===== config.mk =====
export PLATFORM = ihp-sg13g2
export DESIGN_NAME = inst_fetch_ctrl
export DESIGN_NICKNAME = d
export VERILOG_FILES = /design/src/rtl/inst_fetch_ctrl_pkg.sv /design/src/rtl/inst_fetch_ctrl_fifo.sv /design/src/rtl/inst_fetch_ctrl.sv
export SDC_FILE = /design/constraint.sdc
export NUM_CORES = 1
export LEC_CHECK = 0
export BUFFER_PORTS_ARGS = -buffer_cell sg13g2_buf_2
export CAP_MARGIN = 20
export CORE_MARGIN = 20
export CORE_UTILIZATION = 50
export CTS_CLUSTER_SIZE = 5
export DETAILED_ROUTE_END_ITERATION = 8
export PLACE_DENSITY = 0.87
export REMOVE_ABC_BUFFERS = 1
export SLEW_MARGIN = 5
export SYNTH_ARGS = -nofsm -noshare
export SYNTH_HDL_FRONTEND = slang
export SYNTH_SLANG_ARGS = --single-unit

===== constraint.sdc =====
create_clock -name clk -period 1.85 [get_ports clk]
set_clock_uncertainty 0.15 [all_clocks]
set_input_delay 0.185 -clock clk [delete_from_list [all_inputs] [get_ports clk]]
set_output_delay 0.185 -clock clk [all_outputs]
set_load 0.01 [all_outputs]

===== src/rtl/inst_fetch_ctrl_pkg.sv =====
// Shared types and constants for the instruction fetch sequencer.
// Pure declarations: no latency, no backpressure.
package inst_fetch_ctrl_pkg;

  localparam int unsigned INST_BYTES       = 4;
  localparam logic [31:0] RESET_PC_DEFAULT = 32'h0000_0000;
  localparam logic [31:0] NOP_WORD         = 32'h0000_0000;

  typedef struct packed {
    logic [31:0] pc;
    logic [31:0] inst;
  } fetch_entry_t;

  localparam fetch_entry_t EMPTY_ENTRY = '{pc: 32'h0000_0000, inst: NOP_WORD};

  function automatic logic [31:0] word_align(input logic [31:0] addr);
    return {addr[31:2], 2'b00};
  endfunction

endpackage


===== src/rtl/inst_fetch_ctrl_fifo.sv =====
// Fetch buffer: DEPTH-entry FIFO of {pc, inst}; pushed entry visible at head after one edge.
// Caller must not push when full or pop when empty; flush drops everything in one edge.
module inst_fetch_ctrl_fifo
  import inst_fetch_ctrl_pkg::*;
#(
  parameter int unsigned DEPTH = 2
) (
  input  logic         clk,
  input  logic         rst,
  input  logic         push,
  input  fetch_entry_t push_entry,
  input  logic         pop,
  input  logic         flush,
  output logic [$clog2(DEPTH):0] count,
  output logic         full,
  output fetch_entry_t head
);

  localparam int AW = $clog2(DEPTH);
  localparam int CW = AW + 1;
  localparam logic [AW-1:0] PTR_ONE = 1;
  localparam logic [CW-1:0] CNT_ONE = 1;

  fetch_entry_t  mem [DEPTH];
  logic [AW-1:0] wr_ptr;
  logic [AW-1:0] rd_ptr;

  always_ff @(posedge clk or posedge rst) begin
    if (rst) begin
      wr_ptr <= '0;
      rd_ptr <= '0;
      count  <= '0;
    end else if (flush) begin
      wr_ptr <= '0;
      rd_ptr <= '0;
      count  <= '0;
    end else begin
      if (push) wr_ptr <= wr_ptr + PTR_ONE;
      if (pop)  rd_ptr <= rd_ptr + PTR_ONE;
      unique case ({push, pop})
        2'b10:   count <= count + CNT_ONE;
        2'b01:   count <= count - CNT_ONE;
        default: count <= count;
      endcase
    end
  end

  // Storage needs no reset: the head is masked whenever the FIFO is empty.
  always_ff @(posedge clk) begin
    if (push && !flush) mem[wr_ptr] <= push_entry;
  end

  assign full = (count == CW'(DEPTH));
  assign head = (count != '0) ? mem[rd_ptr] : EMPTY_ENTRY;

endmodule


===== src/rtl/inst_fetch_ctrl.sv =====
// Fetch sequencer: owns PC, reads imem combinationally, buffers words for decode; 1-cycle fetch-to-out latency.
// Fetch stalls while the buffer is full, during a redirect, or once the PC leaves memory.
module inst_fetch_ctrl
  import inst_fetch_ctrl_pkg::*;
#(
  parameter logic [31:0] RESET_PC  = RESET_PC_DEFAULT,
  parameter int unsigned MEM_WORDS = 1024,
  parameter int unsigned DEPTH     = 2
) (
  input  logic        clk,
  input  logic        rst,
  output logic        inst_ce,
  output logic [31:0] inst_addr,
  input  logic [31:0] inst_data,
  output logic        out_valid,
  input  logic        out_ready,
  output logic [31:0] out_inst,
  output logic [31:0] out_pc,
  input  logic        redirect_valid,
  input  logic [31:0] redirect_pc,
  output logic        align_err,
  output logic        range_err
);

  localparam logic [31:0] PC_LIMIT = 32'(MEM_WORDS * INST_BYTES);
  localparam logic [31:0] PC_STEP  = 32'(INST_BYTES);

  logic [31:0]           pc;
  logic [31:0]           pc_nxt;
  logic                  pc_in_range;
  logic                  pop;
  logic [$clog2(DEPTH):0] fifo_count;
  logic                  fifo_full;
  fetch_entry_t          fifo_head;
  fetch_entry_t          push_entry;

  assign pc_in_range = (pc < PC_LIMIT);
  // Gated by rst so the enable drops immediately on an asynchronous reset.
  assign inst_ce     = !rst && !fifo_full && !redirect_valid && pc_in_range;
  assign inst_addr   = pc;
  assign out_valid   = (fifo_count != '0);
  assign pop         = out_valid && out_ready;
  assign push_entry  = '{pc: pc, inst: inst_data};

  always_comb begin
    pc_nxt = pc;
    if (redirect_valid) pc_nxt = word_align(redirect_pc);
    else if (inst_ce)   pc_nxt = pc + PC_STEP;
  end

  always_ff @(posedge clk or posedge rst) begin
    if (rst) begin
      pc        <= RESET_PC;
      align_err <= 1'b0;
      range_err <= 1'b0;
    end else begin
      pc <= pc_nxt;
      if (redirect_valid && (redirect_pc[1:0] != 2'b00)) align_err <= 1'b1;
      if (pc_nxt >= PC_LIMIT) range_err <= 1'b1;
    end
  end

  inst_fetch_ctrl_fifo #(
    .DEPTH(DEPTH)
  ) u_fifo (
    .clk       (clk),
    .rst       (rst),
    .push      (inst_ce),
    .push_entry(push_entry),
    .pop       (pop),
    .flush     (redirect_valid),
    .count     (fifo_count),
    .full      (fifo_full),
    .head      (fifo_head)
  );

  assign out_inst = fifo_head.inst;
  assign out_pc   = fifo_head.pc;

endmodule


Yosys cells after proc, flatten, opt, wreduce, memory -nomap -nowiden
Memory sizes are Yosys's and may differ from the RTL's. Cells that the tools add are included.

Flip-flop bits (word level): 38. Memory bits (writable): 128. Bits of input ports: 68. Memories: 1.

Add/sub/neg operators: 5. Magnitude comparators: 2. Equality and inequality tests: 3. Multiplexer cells: 11. Reduce and logical (&&, ||, !) cells: 14.

Memories: u_fifo.mem (words 2, bits a word 64, rd ports 1, clocked after memory_dff 0, wr ports 1, RTL line inst_fetch_ctrl_fifo.sv:24) `fetch_entry_t mem [DEPTH];`.

Operator list (number): $mux 32 (2); $mux 64 (1); $add 32x3->32 const B (1); $ge 32x13->1 const B (1); $lt 32x13->1 const B (1); $reduce_bool 2->1 (4); $logic_and 1x1->1 (6); $mux 1 (6); $eq 2x2->1 const B (2); $pmux 2 s2 (1); $logic_not 1->1 (3); $reduce_bool 3->1 (1); $add 1x1->1 const B (2); $add 2x1->2 const B (1); $eq 2x1->1 const B (1); $mux 2 (1); $sub 2x1->2 const B (1).

Longest topological paths before layout
Gate-level depths: netlist of run 1.

Word-level depth: 8. Mapped depth: 10. Depth with buffers taken out: 5.

Hierarchy
Synthesis of run 1 repeated with hierarchy kept, for this count alone.

Cell total of the unflattened synthesis: 651. Area total of the unflattened synthesis: 14468.0 µm².

Modules (own cells, without submodules): inst_fetch_ctrl_fifo (instances 1, cells each 510, area an instance 11472.4 µm², sequential area each 6466.5 µm²); inst_fetch_ctrl (instances 1, cells each 141, area an instance 2995.5 µm², sequential area each 1665.6 µm²).

Worst setup path before layout of run 1
No wires, ideal clock.

Kind: input-to-reg. Start point: input port rst. End point: memory u_fifo.mem[0][41] (netlist name). Arrival time: 1.718 ns. Required time: 1.578 ns. Slack: -0.140 ns. Stages: 9. Path buffers: 4. Path through: inv_1 > nand3_1 > buf_2 > nor3_2 > buf_8 > nor2b_2 > buf_8 > buf_8 > mux2_1.

Longest elaborated chain between the ends: 7.

Ends and longest elaborated chain: start, declared (RTL line inst_fetch_ctrl.sv:11) `input logic rst,`; $logic_not 1->1 (no source line); $logic_and 1x1->1 (3 in a row) (RTL line inst_fetch_ctrl.sv:39) `assign inst_ce = !rst && !fifo_full && !redirect_valid && pc_in_range;`; via inst_ce (RTL line inst_fetch_ctrl.sv:12) `output logic inst_ce,`; $logic_and 1x1->1 (RTL line inst_fetch_ctrl_fifo.sv:50) `if (push && !flush) mem[wr_ptr] <= push_entry;`; $mux 1 (RTL line inst_fetch_ctrl_fifo.sv:50); $mux 1 (not written as such) (RTL line inst_fetch_ctrl_fifo.sv:50); end, declared (RTL line inst_fetch_ctrl_fifo.sv:24).

The timed path passes the listed nets, and every way through them passes these cells.

Worst setup path in the final report of run 1
Start point: register u_fifo.rd_ptr. End point: output port out_inst[0].

Longest elaborated chain between the ends: 2.

Ends and longest elaborated chain: start, declared (RTL line inst_fetch_ctrl_fifo.sv:26) `logic [AW-1:0] rd_ptr;`; start signal, assigned (RTL line inst_fetch_ctrl_fifo.sv:39) `if (pop) rd_ptr <= rd_ptr + PTR_ONE;`; $mem_v2 2x64; $mux 64 (RTL line inst_fetch_ctrl_fifo.sv:54) `assign head = (count != '0) ? mem[rd_ptr] : EMPTY_ENTRY;`; end, declared (RTL line inst_fetch_ctrl.sv:17) `output logic [31:0] out_inst,`.

Every way passes these cells.

==> impl_metrics.ini, run 1 <==
[logic_synthesis]
synthXorXnorAreaFrac_pct = 1.38
muxShareOfSynthArea_pct = 14.4
seq_area_frac_synth_pct = 59.6
synth_area_leaders = dfrbpq_1 (60%), mux2_1 (14%), nand2b_1 (4.6%)
ys_types = 30
ys_ff_latch = 166
syn_inst = 656
yosys.area_share.simple_pct = 15.0
synth_compound_area_share_pct = 5.46
ys.flop_type = dfrbpq_1
synth.cells.most_frequent = dfrbpq_1 (166), mux2_1 (108), nand2_1 (79), nand2b_1 (69), a21oi_1 (66)
synth_top_cell_area_share_pct = 59.6
syn_avg_cell_area_um2 = 20.8
synth_comb_area_leader = simple AND/OR/NAND/NOR gates
synth_top_cell_by_area = dfrbpq_1
synthesis.area_um2 = 13600
post-synth-top-count-cell = dfrbpq_1
yosysWarnings = 1

[cts]
cts.sinks = 166
cts_max_level = 5
cts_buffers = 49
cts_root_buf = buf_8
tritoncts = built
cts_buffer_depth = 3
clock_latency_ns = 0.37
clk_pin_slew_worst_paths_ns = 0.02

[timing]
rsz0062_at_grt = no
fin_ws_ns = 0.121
setup_violations = 0
fanout_violations = 1
slew-limit-headroom_pct = 90.3
worstMarginPinSlew_ns = 0.244
hold_violations = 0
finalCritPeriodShare_pct = 93.5
fmax_mhz = 578
fin_crit_ns = 1.73
drv_slew = 0

[detailed_routing]
ant_nets = 0
wire_per_inst_um = 27.1
drc = 0
first_iter_violations = 250
wirelength_mm = 29.8
via_count = 5965
first_pass_iters = 4
routed_via_density = 5.42

[floorplan]
initial_core_util_pct = 52.2
dieArea_um2 = 42100
pin_count = 168
die_h_um = 205
tap_cells = 0
core_area_um2 = 26100
num_rows = 42
die_x_um = 205

[setup_path]
crit_arrival_ns = 1.39
critPathBufInv = 4
cp-start-kind = flop
cp.required_ns = 1.51
crit_path_end_kind = output pin
worstPathCellList = buf_1, buf_1, buf_1, nand2_1, a21oi_1, buf_2
critPathMaxFanout = 8
cpPeakStageDelay_ns = 0.24
critPathSlowestCell = dfrbpq_2
path_common_cell = buf_1
critical_path_class = flop to output pin
critPathTopFamily = buffers and inverters

[layout]
seq_area_um2 = 8130
synthToLayoutAreaGrowth_pct = 38.1
drive_above_1_share_pct = 21.6
n_antenna_cell = 0
fin_area_um2 = 18800
multi_input_area_um2 = 4950
final_nets = 1165
n_fill_cell = 1017

[power_and_ir_drop]
ir_worst_vdd_mv = 5.12
power.total_mw = 9.04
power_density_nw_per_um2 = 480
p_leak_nw = 625

[global_routing]
grt_pass1_wl_mm = 45.4
track_usage_pct = 9.45
grt_max_degree = 17
grt_pass1_vias = 6308
overflow = 0
antenna_found_initial = 0

[placed_design]
post-place-ws_ns = 0.120
io_buffers = 167
post-dp-hpwl_mm = 20.5
dpl-instance-area_um2 = 16200
routabilityCongestion = 0.596

[run_status]
failed_checks = fanout limit
status = finished, violations left

[min_path]
hp-class = primary input to flop

[job]
cap_viol_max_count = 0
## cells by family (layout without fill, tap and decap cells)
kind of cell	Yosys count	count (layout)
other	1	128
AO/OA/AOI/OAI	81	81
AND/OR/NAND/NOR	233	233
flip-flops	166	166
XOR/XNOR	13	13
buffers and inverters	54	372
multiplexers	108	108
## registers in the layout (all words and copies together) (netlist names)
signal / cells
inst_addr: 32
align_err: 1
u_fifo.rd_ptr: 1
range_err: 1
u_fifo.count: 2
u_fifo.wr_ptr: 1
u_fifo.mem: 128
## timing repair
action	in CTS	in global routing
setup buffers	0	0
endpoints found under the hold margin	100	0
hold buffers	67	0
gates resized for setup	0	5
endpoints found under the setup margin	0	37
## layer usage
metal / track usage, % / vias up / wire [um]
Metal2: 24.9 / 2728 / 16600
Metal3: 13.9 / 125 / 12400
Metal1: - / 3112 / -
Metal4: 0.252 / 0 / 797
Metal5: 0 / - / 0
## cell usage in the layout, fill, tap and decap left out, drive strengths merged, types with 12 or more instances in the layout
cell	instances
tiehi	128
nor2b	24
nor4	17
mux2	108
dlygate4sd3	67
buf	294
xnor2	12
o21ai	13
nand2	80
a21oi	66
nand2b	69
dfrbpq	166
and2	20
## worst paths after layout
kind | start | end | slack [ns] | cells after the start
max | u_fifo.rd_ptr$_DFFE_PP0P_ | out_inst[0] | 0.12 | 6
min | rst | u_fifo.wr_ptr$_DFFE_PP0P_ | 0.06 | 6
max reg2reg | inst_addr[21]$_DFF_PP0_ | u_fifo.mem[0][41]$_DFFE_PP_ | 0.18 | 7
min reg2reg | u_fifo.mem[1][56]$_DFFE_PP_ | u_fifo.mem[1][56]$_DFFE_PP_ | 0.12 | 1
min in group asynchronous | rst | inst_addr[16]$_DFF_PP0_ | 0.14 | 3
max in group asynchronous | rst | inst_addr[29]$_DFF_PP0_ | 0.85 | 5
## power breakdown
group / internal, mW / switching [mW]
clock network: 2.57 / 1.16
logic: 0.190 / 0.158
registers: 4.91 / 0.0463
## worst min-delay path, stage by stage
cell and delay (ns):
buf_2 0.05, inv_1 0.05, nand3_1 0.08, nor3_2 0.06, xnor2_1 0.07, nor2_1 0.03
## cell type report
class | instances | area share, %
Sequential cell | 166 | 43.2
Clock inverter | 6 | 0.173
Clock buffer | 49 | 7.99
Timing Repair Buffer | 312 | 17.3
Multi-Input combinational cell | 435 | 26.3
Inverter | 5 | 0.145
Tie cell | 128 | 4.93
## metrics by stage
step	utilization (%)	hold slack (ns)	TNS, ns	cells
detailed placement	61.9	0.115	0	979
global placement	61.9	0.113	0	979
global route	72.0	0.0753	0	1101
floorplan	-	0.0878	-193.44	734
finish	72.0	0.0555	0	1101
CTS	71.9	0.0466	0	1101
Power figures use the tool's default switching activity.
==> inputs of run 2 (changes only) <==
CORE_UTILIZATION = 59   (was 50)
PLACE_DENSITY = 0.95   (was 0.87)
REMOVE_ABC_BUFFERS = default   (was 1)
clock period = 2.2 ns   (was 1.85 ns; I/O delays follow)
==> run 2 against run 1 <==
- the run still ends with fanout limit unresolved
- critical endpoint is now inst_ce
- largest cell class unchanged
- sequential power shrank 16%
- critical path type unchanged
- clock power shrank 14%
- combinational power is 11% lower
- register-to-register slack improved by 0.06 ns
- cell area decreased by 0.69%
- highest routed layer unchanged
- clock-buffer cell count did not move
==> impl_metrics.ini, run 2 (synthesis gave the netlist of run 1 again) <==
[timing]
finalCritPeriodShare_pct = 89.8
rsz0062_at_grt = no
setup_violations = 0
fin_crit_ns = 1.98
fin_hold_ws_ns = 0.119
fmax_mhz = 506
slew-limit-headroom_pct = 83.2
fanout_violations = 1
worstMarginPinSlew_ns = 0.422
fin_ws_ns = 0.224
hold_violations = 0
tns_ns = 0
drv_slew = 0

[job]
cap_viol_max_count = 0

[run_status]
status = finished, violations left
failed_checks = fanout limit

[setup_path]
crit_start = inst_addr[22]$_DFF_PP0_
critPathMaxFanout = 7
critPathTopFamily = simple AND/OR/NAND/NOR gates
r2r.worst_path.cells = 7
worstPathCellList = nor4_1, nand3_1, nor3_2, buf_1, buf_2
rrSetupSlack_ns = 0.24
endpoint = inst_ce
cp.required_ns = 1.83
crit_arrival_ns = 1.61
critPathBufInv = 2
rr_endpoint = u_fifo.mem[0][26]$_DFFE_PP_
critical_path_class = flop to output pin
cp_num_cells = 5
critPathSlowestCell = nand3_1
cp-start-kind = flop
crit_path_end_kind = output pin
cpPeakStageDelay_ns = 0.27
r2r-start = inst_addr[22]$_DFF_PP0_

[detailed_routing]
first_iter_violations = 591
routed_via_density = 6.12
via_count = 6674
wirelength_mm = 36.4
wire_per_inst_um = 33.3
ant_nets = 0
first_pass_iters = 5
drc = 0

[power_and_ir_drop]
ir_worst_vdd_mv = 7.59
p_leak_nw = 409
power_density_nw_per_um2 = 412
power.total_mw = 7.69

[placed_design]
post-dp-hpwl_mm = 20.2
io_buffers = 167
post-place-ws_ns = 0.279
routabilityCongestion = 0.610
dpl-instance-area_um2 = 16000

[floorplan]
die_x_um = 192
initial_core_util_pct = 61.0
pin_count = 168
dieArea_um2 = 36900
core_area_um2 = 22400
die_h_um = 192
num_rows = 39
tap_cells = 0

[layout]
final_nets = 1155
mostFrequentLayoutCells = buf_2 (171), dfrbpq_1 (166), tiehi (128)
n_antenna_cell = 0
regMostFlops = u_fifo.mem
final_common_cell = buf_2
synthToLayoutAreaGrowth_pct = 37.1
largest_reg_flops = 128
fin_area_um2 = 18700
drive_above_1_share_pct = 20.8

[cts]
post_cts.repair.setup_buffers = 0
cts_max_level = 5
tritoncts = built
cts.sinks = 166
clk_pin_slew_worst_paths_ns = 0.03
cts_buffer_depth = 3
cts_buffers = 49
cts_root_buf = buf_8
clock_latency_ns = 0.37

[global_routing]
grt_pass1_vias = 6683
grt_max_degree = 17
grt_pass1_wl_mm = 53.6
track_usage_pct = 13.3
overflow = 0
antenna_found_initial = 0

[min_path]
hp-class = flop to flop
-- run 2: cell types whose count changed in the layout (fill, tap and decap cells not counted), sizes merged --
cell	before	now
buf	294	283
dlygate4sd3	67	68
-- run 2: what timing repair did --
item	4_1_cts	5_1_grt
endpoints found under the hold margin	101	0
hold buffers	68	0
gates resized for setup	0	1
setup endpoints to repair	0	7
-- run 2: final cells by class --
| cell class | instances | area, um2 |
|---|---|---|
| Timing Repair Buffer | 302 | 3130 |
| Sequential cell | 166 | 8130 |
| Clock inverter | 6 | 32.7 |
| Inverter | 5 | 27.2 |
| Clock buffer | 49 | 1500 |
| Multi-Input combinational cell | 435 | 4940 |
| Tie cell | 128 | 929 |
| Fill cell | 655 | 3670 |
-- run 2: layer usage --
metal   share of wire, %  track usage (%)  wire (um)
Metal2                54             36.6      19600
Metal3                38             17.3      13600
Metal4               8.5             1.88       3080
Metal5                 0                0          0
-- run 2: worst min path at each step --
stage | slack, ns | from | cells after the start | end
final | 0.12 | u_fifo.mem[1][55]$_DFFE_PP_ | 1 | u_fifo.mem[1][55]$_DFFE_PP_
after floorplan | 0.10 | u_fifo.mem[1][62]$_DFFE_PP_ | 1 | u_fifo.mem[1][62]$_DFFE_PP_
after CTS | 0.07 | redirect_valid | 4 | u_fifo.count[1]$_DFFE_PP0P_
after global routing | 0.11 | redirect_valid | 3 | u_fifo.count[0]$_DFFE_PP0P_
after global placement | 0.11 | u_fifo.mem[1][60]$_DFFE_PP_ | 1 | u_fifo.mem[1][60]$_DFFE_PP_
after detailed placement | 0.11 | u_fifo.mem[1][45]$_DFFE_PP_ | 1 | u_fifo.mem[1][45]$_DFFE_PP_
-- run 2: where the power goes --
group / internal (mW) / total, mW / switching (mW)
clock: 2.17 / 3.21 / 1.05
combinational: 0.161 / 0.309 / 0.148
sequential: 4.13 / 4.17 / 0.0454
total: 6.45 / 7.69 / 1.24
-- run 2: through the flow --
stage / util (%) / cells
3_3_place_gp: 71.7 / 968
2_1_floorplan: - / 783
5_1_grt: 83.6 / 1091
3_5_place_dp: 71.7 / 968
6_report: 83.6 / 1091
4_1_cts: 83.6 / 1091
==> inputs of run 3 (changes only) <==
CORE_UTILIZATION = 53   (was 59)
PLACE_DENSITY = 0.87   (was 0.95)
SYNTH_HIERARCHICAL = 1   (was default)
==> run 3 against run 2 <==
- the run still ends with fanout limit unresolved
- sequential share of layout area fell by 0.99 points
- clock-buffer cell count is the same
- clock power hardly changed
- synthesized area rose by 6.1%
- power down 0.24%
- non-clock buffer count up 2
- combinational power fell by 4%
- fmax grew 2.0%
- highest routed layer unchanged
==> impl_metrics.ini, run 3 <==
[run_status]
status = finished, violations left
failed_checks = fanout limit

[cts]
post_cts.repair.setup_buffers = 0
cts_buffers = 49
tritoncts = built
cts_root_buf = buf_8
cts.sinks = 166
clk_pin_slew_worst_paths_ns = 0.03
cts_max_level = 5
clock_latency_ns = 0.37
cts_buffer_depth = 3

[power_and_ir_drop]
p_leak_nw = 636
ir_worst_vdd_mv = 4.85
power_density_nw_per_um2 = 401

[setup_path]
cp.required_ns = 1.83
critical_path_class = flop to output pin
r2r-start = inst_addr[14]$_DFF_PP0_
rrSetupSlack_ns = 0.28
crit_start = inst_addr[14]$_DFF_PP0_
crit_arrival_ns = 1.57
r2r.worst_path.cells = 9
crit_path_end_kind = output pin
critPathMaxFanout = 6
rr_endpoint = u_fifo/mem[0][55]$_DFFE_PP_
cp-start-kind = flop
endpoint = inst_ce

[detailed_routing]
ant_nets = 0
drc = 0
routed_via_density = 5.77
via_count = 6297
wire_per_inst_um = 30.0
first_pass_iters = 4
wirelength_mm = 32.7
first_iter_violations = 408

[logic_synthesis]
yosysWarnings = 4
ys_ff_latch = 166
post-synth-top-count-cell = dfrbpq_1
synth_top_cell_area_share_pct = 56.2
syn_avg_cell_area_um2 = 22.2
ys_types = 29
synth_area_leaders = dfrbpq_1 (56%), mux2_1 (18%), buf_16 (4.1%)
ys.flop_type = dfrbpq_1
synth.cells.most_frequent = dfrbpq_1 (166), mux2_1 (141), nand2_1 (77), nand2b_1 (65), a21oi_1 (64)
syn_inst = 651
synthesis.area_um2 = 14500
seq_area_frac_synth_pct = 56.2
synth_top_cell_by_area = dfrbpq_1

[layout]
n_antenna_cell = 0
largest_reg_flops = 128
regMostFlops = u_fifo/mem
synthToLayoutAreaGrowth_pct = 32.2
mostFrequentLayoutCells = buf_2 (176), dfrbpq_1 (166), mux2_1 (141)
final_nets = 1156
final_common_cell = buf_2
drive_above_1_share_pct = 22.4

[placed_design]
routabilityCongestion = 0.552
io_buffers = 167
post-dp-hpwl_mm = 21.4

[global_routing]
antenna_found_initial = 0
grt_pass1_wl_mm = 48.2
overflow = 0
grt_pass1_vias = 6342
grt_max_degree = 17
track_usage_pct = 10.2

[timing]
worstMarginPinSlew_ns = 0.386
setup_violations = 0
rsz0062_at_grt = no
fmax_mhz = 516
hold_violations = 0
fin_hold_ws_ns = 0.0475
slew-limit-headroom_pct = 84.6
fanout_violations = 1
tns_ns = 0
drv_slew = 0
fin_crit_ns = 1.94
finalCritPeriodShare_pct = 88.0

[floorplan]
dieArea_um2 = 42100
num_rows = 43
die_x_um = 205
tap_cells = 0
core_area_um2 = 26800
pin_count = 168
initial_core_util_pct = 54.1
die_h_um = 205

[min_path]
hp-class = primary input to flop

[job]
cap_viol_max_count = 0
run 3: critical path, cell delays in order (launching register included):
cell,delay [ns]
dfrbpq_1,0.22
nor4_1,0.23
nand4_1,0.14
buf_1,0.12
nor2_1,0.11
buf_1,0.23
buf_2,0.15
run 3: where the power goes:
| part | internal (mW) | total (mW) | switching [mW] |
|---|---|---|---|
| clock network | 2.16 | 3.19 | 1.03 |
| logic | 0.160 | 0.296 | 0.135 |
| registers | 4.13 | 4.19 | 0.0605 |
run 3: area by class of cell:
cell class                 instances  area, um2
sequential                       166       8130
multi-input combinational        433       5380
timing repair buffer             304       3120
clock inverter                     6       32.7
fill                            1101       7630
inverter                           6       32.7
clock buffer                      49       1500
tie                              128        929
run 3: timing repair:
action / 4_1_cts / 5_1_grt
hold buffers: 65 / 0
resized for setup: 0 / 0
endpoints found under the hold margin: 100 / 0
run 3: logic make-up after synthesis:
group           share of synthesized area, %
simple gates                            12.0
flops                                   56.2
mux                                     18.9
compound gates                          4.89
buf+inv                                 6.57
xor+xnor                                1.40
other cells                           0.0502
run 3: how the worst min path moves through the flow:
stage                                     start                          end  slack, ns  cells past startpoint
after floorplan           align_err$_DFFE_PP0P_        align_err$_DFFE_PP0P_       0.14                      1
after global placement    align_err$_DFFE_PP0P_        align_err$_DFFE_PP0P_       0.12                      1
after detailed placement  align_err$_DFFE_PP0P_        align_err$_DFFE_PP0P_       0.13                      1
after CTS                        redirect_valid  u_fifo/count[0]$_DFFE_PP0P_       0.02                      3
after global routing             redirect_valid  u_fifo/count[0]$_DFFE_PP0P_       0.05                      3
final                                 out_ready    u_fifo/rd_ptr$_DFFE_PP0P_       0.05                      5
run 3: per-stage QoR:
step | instances | setup slack [ns] | area, um2 | util [%] | power (mW)
floorplan | 778 | 0.489 | 15400 | - | 4.30
global placement | 972 | 0.403 | 16500 | 61.8 | 4.42
detailed placement | 972 | 0.357 | 16500 | 61.8 | 4.43
CTS | 1092 | 0.266 | 19100 | 71.5 | 7.65
global route | 1092 | 0.142 | 19100 | 71.5 | 7.87
finish | 1092 | 0.263 | 19100 | 71.5 | 7.68
run 3: routing by layer:
layer | GRT usage [%] | vias to the layer above | share of wire [%] | wire length, um
Metal3 | 14.5 | 229 | 40 | 13100
Metal1 | - | 3126 | - | -
Metal4 | 0.632 | 0 | 5.1 | 1680
Metal2 | 27.2 | 2942 | 55 | 17900
Metal5 | 0 | - | 0 | 0
